--- config.mk ---
export PLATFORM = ihp-sg13g2
export DESIGN_NAME = pc_stack_unit
export DESIGN_NICKNAME = d
export VERILOG_FILES = /design/src/rtl/pc_stack_unit.sv
export SDC_FILE = /design/constraint.sdc
export NUM_CORES = 1
export LEC_CHECK = 0
export ABC_AREA = 0
export BUFFER_PORTS_ARGS = -buffer_cell sg13g2_buf_4
export CORE_ASPECT_RATIO = 0.9
export CORE_MARGIN = 20
export CORE_UTILIZATION = 50
export CTS_CLUSTER_DIAMETER = 60
export DETAILED_ROUTE_END_ITERATION = 6
export PLACE_DENSITY = 0.81
export SLEW_MARGIN = 20
export SYNTH_ARGS = -nofsm -noshare
export SYNTH_HDL_FRONTEND = slang
export SYNTH_SLANG_ARGS = --single-unit
--- constraint.sdc ---
create_clock -name clk -period 2.03 [get_ports clk]
set_clock_uncertainty 0.15 [all_clocks]
set_input_delay 0.203 -clock clk [delete_from_list [all_inputs] [get_ports clk]]
set_output_delay 0.203 -clock clk [all_outputs]
set_load 0.03 [all_outputs]
--- src/rtl/pc_stack_unit.sv ---
// Purpose : program-counter sequencer with a return-address stack (call/ret), jump and branch redirection.
// Latency : one cycle; strobes sampled on a rising edge are reflected on pc, sp, redirect and flags after that edge.
// Backpress: en=0 stalls the unit, holding all state and ignoring strobes; no valid/ready handshake.
//
// Ports:
//   clk, rst                 - single clock; asynchronous active-high reset
//   en                       - advance enable (low = stall)
//   branch/jump/call/ret     - control-flow strobes, priority ret > call > jump > taken branch
//   br_taken                 - resolved branch condition
//   target                   - destination for jump/branch/call
//   pc                       - registered fetch address
//   redirect                 - one-cycle pulse after pc was loaded from target or stack
//   sp                       - number of stacked return addresses (0..DEPTH)
//   ovf, unf                 - sticky overflow/underflow, cleared only by reset
module pc_stack_unit #(
  parameter int AW    = 19,
  parameter int DEPTH = 8
) (
  input  logic                   clk,
  input  logic                   rst,
  input  logic                   en,
  input  logic                   branch,
  input  logic                   jump,
  input  logic                   call,
  input  logic                   ret,
  input  logic                   br_taken,
  input  logic [AW-1:0]          target,
  output logic [AW-1:0]          pc,
  output logic                   redirect,
  output logic [$clog2(DEPTH):0] sp,
  output logic                   ovf,
  output logic                   unf
);

  localparam int IW  = $clog2(DEPTH);
  localparam int SPW = IW + 1;
  localparam logic [SPW-1:0] SP_FULL = SPW'(DEPTH);

  // Return-address storage; not reset, unreachable while sp=0.
  logic [AW-1:0] stack [DEPTH];

  logic [AW-1:0] pc_seq;
  logic [AW-1:0] tos;
  logic [IW-1:0] wr_idx;
  logic [IW-1:0] rd_idx;
  logic          empty;
  logic          full;

  logic [AW-1:0] next_pc;
  logic          next_redirect;
  logic          do_push;
  logic          do_pop;
  logic          set_ovf;
  logic          set_unf;

  assign pc_seq = pc + AW'(1);          // wraps naturally modulo 2^AW
  assign empty  = (sp == '0);
  assign full   = (sp == SP_FULL);
  // sp < DEPTH whenever a push happens, so the low bits index entry[sp].
  assign wr_idx = sp[IW-1:0];
  assign rd_idx = sp[IW-1:0] - IW'(1);
  assign tos    = stack[rd_idx];

  // Only the highest-priority strobe takes effect; lower ones are masked.
  always_comb begin
    next_pc       = pc_seq;
    next_redirect = 1'b0;
    do_push       = 1'b0;
    do_pop        = 1'b0;
    set_ovf       = 1'b0;
    set_unf       = 1'b0;
    if (ret) begin
      if (!empty) begin
        next_pc       = tos;
        next_redirect = 1'b1;
        do_pop        = 1'b1;
      end else begin
        // Underflow falls through to the sequential path without a redirect.
        set_unf = 1'b1;
      end
    end else if (call) begin
      next_pc       = target;
      next_redirect = 1'b1;
      if (!full) begin
        do_push = 1'b1;
      end else begin
        set_ovf = 1'b1;
      end
    end else if (jump) begin
      next_pc       = target;
      next_redirect = 1'b1;
    end else if (branch && br_taken) begin
      next_pc       = target;
      next_redirect = 1'b1;
    end
  end

  always_ff @(posedge clk or posedge rst) begin
    if (rst) begin
      pc       <= '0;
      sp       <= '0;
      redirect <= 1'b0;
      ovf      <= 1'b0;
      unf      <= 1'b0;
    end else if (en) begin
      pc       <= next_pc;
      redirect <= next_redirect;
      if (do_push) begin
        sp <= sp + SPW'(1);
      end else if (do_pop) begin
        sp <= sp - SPW'(1);
      end
      if (set_ovf) begin
        ovf <= 1'b1;
      end
      if (set_unf) begin
        unf <= 1'b1;
      end
    end else begin
      redirect <= 1'b0;
    end
  end

  // A push during reset is blocked so an in-flight call leaves no trace.
  always_ff @(posedge clk) begin
    if (!rst && en && do_push) begin
      stack[wr_idx] <= pc_seq;
    end
  end

endmodule

==> results of run 1 <==
[metrics by stage]
stage	hold slack (ns)	util [%]	total power [mW]
final	0.01481	64.02	14.89
after global routing	0.01327	64.02	15.53
after CTS	0.0006614	63.89	14.83
after detailed placement	0.1262	57.72	11.27
after global placement	0.1195	57.70	11.12
after floorplan	0.1104	-	9.998
[state kept, by name, summed over array words and instances, names as in the netlist]
name and flops:
unf 1, ovf 1, redirect 1, pc 19
stack 152, sp 4
[worst register-to-register path: stages (launching register included)]
cell	delay, ns
dfrbpq_1	0.28
nand4_1	0.20
buf_1	0.18
nor3_2	0.20
nand3_1	0.14
xnor2_1	0.13
nand2b_1	0.09
a22oi_1	0.07
dlygate4sd3_1	0.37
[cell families after synthesis]
group	Yosys count	share of synthesized area [%]
flops	178	54.88
mux	53	9.820
buf+inv	94	4.522
simple gates	284	14.55
xor+xnor	19	1.736
other cells	1	0.04567
compound gates	242	14.45
[layer usage]
metal	wire, um	vias up	global-route usage, %
Metal1	-	3717	-
Metal2	15790	3419	22.39
Metal3	14870	346	14.83
Metal4	2229	8	0.2450
Metal5	32	-	0
[cell usage after synthesis, types with 7 or more instances]
library cell,instances
nand2b_1,21
a21oi_1,62
and2_1,7
a22oi_1,15
mux2_1,23
mux4_1,30
nand2_1,133
a221oi_1,11
buf_1,64
nand4_1,10
inv_1,13
or2_1,8
buf_2,12
dfrbpq_1,178
nor2_1,57
xnor2_1,13
nor2b_1,12
o21ai_1,150
nand3_1,16
[power breakdown]
part	switching [mW]	total, mW	internal, mW
Clock	1.13	3.49	2.36
Sequential	0.611	7.32	6.71
Combinational	2.17	4.07	1.90
Total	3.92	14.9	11.0
[path summary, 6_finish.rpt]
kind                                     to  slack (ns)  cells after the start
worst max-delay path                 pc[10]        0.08                      9
worst min-delay path                 pc[11]        0.01                      4
worst max register to register       pc[10]        0.10                      8
worst min register to register  stack[1][7]        0.13                      2
max in group asynchronous             pc[3]        1.31                      3
min in group asynchronous             pc[8]        0.09                      2
[timing repair]
action,4_1_cts,5_1_grt
gates resized for setup,0,2
setup endpoints to repair,0,3
endpoints found under the hold margin,19,0
setup buffers,0,4
hold buffers,21,0
[layout make-up]
| cell class | instances | share of cell area, % |
|---|---|---|
| clock buffers | 49 | 7.527 |
| clock inverters | 14 | 0.3813 |
| inverters | 14 | 0.3904 |
| multi-input cells | 598 | 32.30 |
| flip-flops and latches | 178 | 43.64 |
| tie cells | 152 | 5.520 |
| repair buffers | 196 | 10.24 |
==> impl_metrics.json, run 1 <==
{
  "run_status": "complete, but fails checks",
  "failed_checks": "fanout limit",
  "drv_slew": 0,
  "clk_pin_slew_worst_paths_ns": 0.03,
  "insertion_delay_ns": 0.37,
  "detailedRoute.firstIterationViolations": 501,
  "slowest_stage": "nor2_1",
  "layout.filler_cells": 1410,
  "worstPathCellList": "dlygate4sd3_1 > buf_4 > nor2_1 > a21oi_1 > nor2_1 > buf_1 > nand2b_1 > a22oi_1 > dlygate4sd3_1",
  "synth-main-ff-cell": "dfrbpq_1",
  "cap_viol_max_count": 0,
  "post_synthesis_register_bit_count": 178,
  "port_buffers": 52,
  "pwr_density_cell_mw_per_mm2": 745.0,
  "max_freq_mhz": 512.1,
  "setup_viol": 0,
  "crit_path_max_fanout": 8,
  "critPathLaunch": "call",
  "netlist_area_sq_mm": 0.01589,
  "die_width_um": 227.9,
  "number_of_nets_still_failing_antenna_checks_after_routing": 0,
  "hold_viol": 0,
  "buffers_inverters_on_critical_path": 4,
  "final-instance-count-excl-fill": 1201,
  "top_level_ports": 53,
  "hold_path_class": "input pin to flop",
  "floorplan.initialDensity_pct": 50.91,
  "cts_num_sinks": 178,
  "vias_per_cell": 6.236,
  "die-area_sq_mm": 0.04766,
  "placed_cells_incl_taps": 1113,
  "post_dp_hpwl_um": 23710,
  "groute.usage.overall_pct": 9.176,
  "preCtsSetupSlack_ns": 0.2104,
  "vdd_ir_drop_max_v": 0.008460,
  "grt_max_degree": 17,
  "die_height_um": 209.1,
  "dr.pass1.iters": 5,
  "mostFrequentLayoutCell": "dfrbpq_1",
  "timing.final.crit_period_ns": 1.953,
  "tritoncts.num_buffers": 49,
  "synthesis.instances": 871,
  "remaining_drc_errors": 0,
  "globalRouteOverflowTotal": 0,
  "min_period_over_period_pct": 96.20,
  "hold_start": "target[11]",
  "critPathRequiredTime_ns": 2.13,
  "slowest_delay_ns": 0.38,
  "final-seq-area_sq_mm": 0.008720,
  "cts.root.buffer_cell": "buf_8",
  "first_global_vias": 7579,
  "htreeDepth": 5,
  "vias": 7490,
  "layout_setup_ws_ns": 0.07721,
  "rows": 44,
  "n_tap_cell": 0,
  "drv_fanout": 1,
  "route.detailed.wl_per_inst_um": 27.41,
  "first_pass_grt_wire_length_um": 51600,
  "worst_slew_margin_rel_pct": 81.61,
  "top_cells_by_area_synth": "dfrbpq_1, o21ai_1, mux4_1",
  "avgSynthCellArea_sq_um": 18.24,
  "ctsLongestPathBuffers": 3,
  "core_region_area_sq_mm": 0.03121,
  "critical_path.endpoint_type": "flop",
  "synth-warning-count": 1,
  "gp_congestion": 0.4981,
  "totalNegativeSetupSlack_ns": 0,
  "final_cell_area_sq_mm": 0.01998,
  "num-nets-final": 1216,
  "route.final.wire_length_um": 32920,
  "cp-start-kind": "input pin",
  "syn_to_final_growth_pct": 25.76,
  "place_area_sq_mm": 0.01802,
  "critPathKind": "input pin to flop",
  "multiInputGateArea_sq_mm": 0.006456,
  "regToRegStartpoint": "pc[1]",
  "tritoncts": "built",
  "antenna_violations_before_repair": 0,
  "worstMarginPinSlew_ns": 0.4611,
  "leakage_nw": 863.2,
  "cp_top_family": "buffers and inverters",
  "netlist.area_leader.share_pct": 54.88,
  "most-common-layout-cells": "dfrbpq_1, tiehi, o21ai_1",
  "diodes": 0,
  "worst_ep_arrival_time_ns": 2.06,
  "synth.yosys.seq_area_share_pct": 54.88,
  "yosys.cell_types.count": 34,
  "layout-drive-gt1-share_pct": 10.16,
  "post-synth-top-area-cell": "dfrbpq_1"
}
Note: power is estimated with default switching activity, not from simulation.
==> run 2: changes to the inputs <==
--- a/config.mk
+++ b/config.mk
@@ -9,10 +9,10 @@
 export BUFFER_PORTS_ARGS = -buffer_cell sg13g2_buf_4
 export CORE_ASPECT_RATIO = 0.9
 export CORE_MARGIN = 20
-export CORE_UTILIZATION = 50
+export CORE_UTILIZATION = 48
 export CTS_CLUSTER_DIAMETER = 60
 export DETAILED_ROUTE_END_ITERATION = 6
-export PLACE_DENSITY = 0.81
+export PLACE_DENSITY = 0.78
 export SLEW_MARGIN = 20
 export SYNTH_ARGS = -nofsm -noshare
 export SYNTH_HDL_FRONTEND = slang
==> run 2 against run 1 <==
  * The flow still finishes with violations (fanout limit)
  * Routed wire length is 2.0% lower
  * Core utilization shrank 1.6 points
  * Power is 0.41% lower
  * Critical path type is now flop to flop
  * Largest cell class unchanged
  * Largest power group unchanged
  * Maximum frequency grew 7.7%
==> impl_metrics.json, run 2 (synthesis results as in run 1) <==
{
  "run_status": "complete, but fails checks",
  "failed_checks": "fanout limit",
  "die_width_um": 231.8,
  "drv_slew": 0,
  "remaining_drc_errors": 0,
  "layout-drive-gt1-share_pct": 9.664,
  "hold_start": "call",
  "cts_setup_buffers": 0,
  "crit_path_max_fanout": 8,
  "post_dp_hpwl_um": 23880,
  "cts_num_sinks": 178,
  "antenna_violations_before_repair": 0,
  "number_of_nets_still_failing_antenna_checks_after_routing": 0,
  "hold_viol": 0,
  "min_delay_worst_endpoint": "sp[0]",
  "ff2ff_path_depth": 6,
  "top_signal_layer_used": "Metal5",
  "worst_hold_path.num_cells": 4,
  "totalNegativeSetupSlack_ns": 0,
  "mostFrequentLayoutCell": "dfrbpq_1",
  "vias_per_cell": 6.073,
  "vdd_ir_drop_max_v": 0.01804,
  "worst_slew_margin_rel_pct": 81.82,
  "route.detailed.wl_per_inst_um": 27.11,
  "cts_repair_resize_count": 0,
  "cp-start-kind": "flop",
  "unrepaired_setup_endpoints_after_global_routing": "no",
  "die-area_sq_mm": 0.04928,
  "tritoncts": "built",
  "clk_pin_slew_worst_paths_ns": 0.03,
  "final_util_pct": 62.38,
  "globalRouteOverflowTotal": 0,
  "core_region_area_sq_mm": 0.03185,
  "first_pass_grt_wire_length_um": 50440,
  "htreeDepth": 5,
  "hold_path_class": "input pin to flop",
  "floorplan.initialDensity_pct": 49.89,
  "critPathKind": "flop to flop",
  "syn_to_final_growth_pct": 25.05,
  "share_clk_of_total_power_pct": 23.6,
  "n_tap_cell": 0,
  "timing.rr.end": "stack[2][9]",
  "critPathRequiredTime_ns": 2.11,
  "leakage_nw": 890.7,
  "comb_power_share_pct": 26.9,
  "tritoncts.num_buffers": 49,
  "setup_viol": 0,
  "regToRegStartpoint": "pc[1]",
  "die_height_um": 212.6,
  "groute.usage.overall_pct": 8.689,
  "cap_viol_max_count": 0,
  "top_level_ports": 53,
  "most-common-layout-cells": "dfrbpq_1, tiehi, o21ai_1",
  "critical_path.endpoint_type": "flop",
  "cts.root.buffer_cell": "buf_8",
  "power.net_switching_mw": 3.878,
  "pwr_density_cell_mw_per_mm2": 746.2,
  "ctsLongestPathBuffers": 3,
  "port_buffers": 52,
  "max_freq_mhz": 551.7,
  "route.final.wire_length_um": 32260,
  "detailedRoute.firstIterationViolations": 393,
  "gp_congestion": 0.5190,
  "largest_registers": "stack: 152 flops, pc: 19 flops, sp: 4 flops",
  "route.metal3.wl_um": 15310,
  "min_period_over_period_pct": 89.29,
  "timing.final.crit_period_ns": 1.813,
  "diodes": 0,
  "reg_to_reg_setup_timing_slack_ns": 0.22,
  "seq_power_share_pct": 49.4,
  "grt_max_degree": 17,
  "intPower_mw": 10.95,
  "power_switching_share_pct": 26.16,
  "p_total_mw": 14.83,
  "drv_fanout": 1,
  "registers.top_by_ff_count": "stack",
  "worstMarginPinSlew_ns": 0.4559,
  "metal4_wirelength_um": 1258,
  "metal2_length_um": 15680,
  "rows": 44,
  "vias": 7227,
  "insertion_delay_ns": 0.37,
  "largest_register_ffs": 152,
  "num-nets-final": 1205,
  "dr.pass1.iters": 4,
  "first_global_vias": 7392,
  "worst_ep_arrival_time_ns": 1.89
}
-- run 2: changes by cell type in the layout (fill, tap and decap cells not counted) --
cell | previous run | this run
buf_1 | 106 | 100
buf_2 | 14 | 10
buf_4 | 54 | 53
buf_8 | 34 | 33
dlygate4sd3_1 | 21 | 22
nor4_1 | 4 | 5
nor4_2 | 2 | 1
-- run 2: power by group through the flow --
stage                     logic [mW]  registers, mW  clock network (mW)
after floorplan                 2.69           7.30                   0
after global placement          3.80           7.32                   0
after detailed placement        3.90           7.36                   0
after CTS                       3.97           7.33                3.52
after global routing            4.33           7.44                3.67
final                           3.99           7.33                3.51
-- run 2: how the worst max path moves through the flow --
| stage | startpoint | end | cells past startpoint |
|---|---|---|---|
| after detailed placement | sp[0] | stack[6][1] | 8 |
| after CTS | pc[1] | stack[7][9] | 6 |
| after floorplan | pc[1] | stack[2][18] | 9 |
| final | pc[1] | stack[2][9] | 6 |
| after global placement | sp[0] | stack[6][1] | 8 |
| after global routing | sp[0] | stack[6][6] | 8 |
-- run 2: through the flow --
stage          setup WS [ns]  hold slack [ns]  instance area (sq um)  instances
6_report              0.2174          0.05442                  19870       1190
5_1_grt              0.06507          0.03931                  19870       1190
4_1_cts               0.1893          0.02268                  19870       1190
3_5_place_dp          0.2479           0.1260                  17930       1105
3_3_place_gp          0.2844           0.1194                  17930       1105
2_1_floorplan         0.2418           0.1104                  16990       1022
-- run 2: area by class of cell --
cell class / count / area [sq um]
fill: 1536 / 11980
tie: 152 / 1103
clock buffer: 49 / 1504
timing repair buffer: 185 / 1945
sequential: 178 / 8720
clock inverter: 14 / 76.20
inverter: 14 / 78.02
multi-input combinational: 598 / 6445
-- run 2: worst max-delay path, cell delays in order (launching register included) --
cell      delay [ns]
dfrbpq_1        0.26
nand4_1         0.22
buf_1           0.16
nor3_2          0.20
and2_1          0.17
xnor2_1         0.35
a21oi_1         0.15
-- run 2: metal layers --
layer,GRT usage [%],vias to the layer above
Metal4,0.2321,2
Metal1,-,3693
Metal2,20.28,3320
Metal3,14.86,212
Metal5,0,-
-- run 2: timing repair --
action,4_1_cts,5_1_grt
hold buffers,22,0
hold endpoints to repair,22,0
endpoints found under the setup margin,0,0
==> run 3: changes to the inputs <==
==> constraint.sdc (replaced) <==
create_clock -name clk -period 1.9 [get_ports clk]
set_clock_uncertainty 0.15 [all_clocks]
set_input_delay 0.19 -clock clk [delete_from_list [all_inputs] [get_ports clk]]
set_output_delay 0.19 -clock clk [all_outputs]
set_load 0.03 [all_outputs]
==> run 3 against run 2 <==
  * The flow still finishes with violations (fanout limit)
  * Register-to-register slack got worse by 0.08 ns
  * Largest cell class unchanged
  * Largest power group unchanged
  * Clock power rose by 7.7%
  * Global-route usage barely moved
  * Maximum frequency rose by 2.7%
  * First-iteration DRC count fell by 13%
  * Flip-flop and latch count did not move
==> impl_metrics.json, run 3 (synthesis results as in run 1) <==
{
  "run_status": "complete, but fails checks",
  "failed_checks": "fanout limit",
  "first_pass_grt_wire_length_um": 50150,
  "route.detailed.wl_per_inst_um": 26.66,
  "preCtsSetupSlack_ns": 0.1662,
  "n_tap_cell": 0,
  "top_level_ports": 53,
  "worstMarginPinSlew_ns": 0.4723,
  "drv_fanout": 1,
  "cts_num_sinks": 178,
  "worst_ep_arrival_time_ns": 1.85,
  "die_height_um": 212.6,
  "remaining_drc_errors": 0,
  "multiInputGateArea_sq_mm": 0.006445,
  "layout_setup_ws_ns": 0.1355,
  "vias": 7307,
  "core_region_area_sq_mm": 0.03185,
  "pwr_density_cell_mw_per_mm2": 793.1,
  "min_period_over_period_pct": 92.87,
  "unrepaired_setup_endpoints_after_global_routing": "no",
  "max_freq_mhz": 566.7,
  "dr.pass1.iters": 5,
  "syn_to_final_growth_pct": 25.87,
  "crit_path_max_fanout": 8,
  "place_area_sq_mm": 0.01805,
  "gp_congestion": 0.5167,
  "cp-start-kind": "flop",
  "worst_slew_margin_rel_pct": 81.16,
  "cts_repair_resize_count": 0,
  "mostFrequentLayoutCell": "dfrbpq_1",
  "rows": 44,
  "cap_viol_max_count": 0,
  "critical_path.endpoint_type": "flop",
  "floorplan.initialDensity_pct": 49.89,
  "timing.final.crit_period_ns": 1.765,
  "ctsLongestPathBuffers": 3,
  "hold_path_class": "input pin to flop",
  "tritoncts.num_buffers": 49,
  "antenna_violations_before_repair": 0,
  "diodes": 0,
  "clk_pin_slew_worst_paths_ns": 0.03,
  "drv_slew": 0,
  "die-area_sq_mm": 0.04928,
  "smallest_hold_slack_ns": 0.02660,
  "registers.top_by_ff_count": "stack",
  "detailedRoute.firstIterationViolations": 341,
  "placed_cells_incl_taps": 1113,
  "groute.usage.overall_pct": 8.705,
  "critPathKind": "flop to flop",
  "num-nets-final": 1214,
  "port_buffers": 52,
  "post_dp_hpwl_um": 23480,
  "insertion_delay_ns": 0.38,
  "number_of_nets_still_failing_antenna_checks_after_routing": 0,
  "largest_registers": "stack: 152 flops, pc: 19 flops, sp: 4 flops",
  "globalRouteOverflowTotal": 0,
  "cts.root.buffer_cell": "buf_8",
  "die_width_um": 231.8,
  "final-instance-count-excl-fill": 1199,
  "htreeDepth": 5,
  "vdd_ir_drop_max_v": 0.008983,
  "largest_register_ffs": 152,
  "grt_max_degree": 17,
  "most-common-layout-cells": "dfrbpq_1, tiehi, o21ai_1",
  "p_total_mw": 15.86,
  "first_global_vias": 7449,
  "layout-drive-gt1-share_pct": 10.09,
  "vias_per_cell": 6.094,
  "hold_viol": 0,
  "leakage_nw": 889.4,
  "totalNegativeSetupSlack_ns": 0,
  "tritoncts": "built",
  "setup_viol": 0,
  "route.final.wire_length_um": 31970,
  "final_util_pct": 62.79,
  "layout.filler_cells": 1521,
  "critPathRequiredTime_ns": 1.99,
  "final_cell_area_sq_mm": 0.02000,
  "final-seq-area_sq_mm": 0.008720
}
## run 3: changes by cell type in the layout (fill, tap and decap cells not counted)
cell | previous run | this run
buf_1 | 100 | 103
buf_8 | 33 | 36
buf_4 | 53 | 55
buf_2 | 10 | 11
## run 3: layout make-up
| cell class | instances | area share (%) |
|---|---|---|
| clock inverters | 14 | 0.3810 |
| tie cells | 152 | 5.515 |
| multi-input cells | 598 | 32.22 |
| repair buffers | 194 | 10.38 |
| flip-flops and latches | 178 | 43.60 |
| inverters | 14 | 0.3901 |
| clock buffers | 49 | 7.520 |
## run 3: what timing repair did
item	4_1_cts	5_1_grt
setup endpoints to repair	0	1
hold endpoints to repair	20	0
hold buffers	22	0
setup buffers	0	1
## run 3: layer usage
metal	routed length [um]	up-vias	part of all wire (%)	track usage [%]
Metal4	1258	5	3.9	0.1071
Metal1	-	3702	-	-
Metal5	50	-	0.16	0
Metal2	15440	3381	48	20.54
Metal3	15210	219	48	14.81
## run 3: worst paths after layout
| path | from | endpoint | slack [ns] | depth (start not counted) |
|---|---|---|---|---|
| worst max register to register | sp[1] | stack[1][6] | 0.14 | 7 |
| worst min-delay path | jump | pc[14] | 0.03 | 5 |
| worst min register to register | stack[0][2] | stack[0][2] | 0.13 | 2 |
| max in group asynchronous | rst | pc[4] | 0.95 | 5 |
| min in group asynchronous | rst | pc[16] | 0.15 | 3 |
| worst max-delay path | sp[1] | stack[1][6] | 0.14 | 7 |
## run 3: report_power, final
group	switching (mW)	internal [mW]
combinational	2.25	2.02
sequential	0.651	7.17
clock	1.25	2.52
## run 3: critical path: stages, from the launching register on
cell and delay, ns:
dfrbpq_1 0.23, buf_1 0.18, nor2_1 0.32, nand3_1 0.23
buf_2 0.18, buf_1 0.17, nand2_1 0.09, o21ai_1 0.07
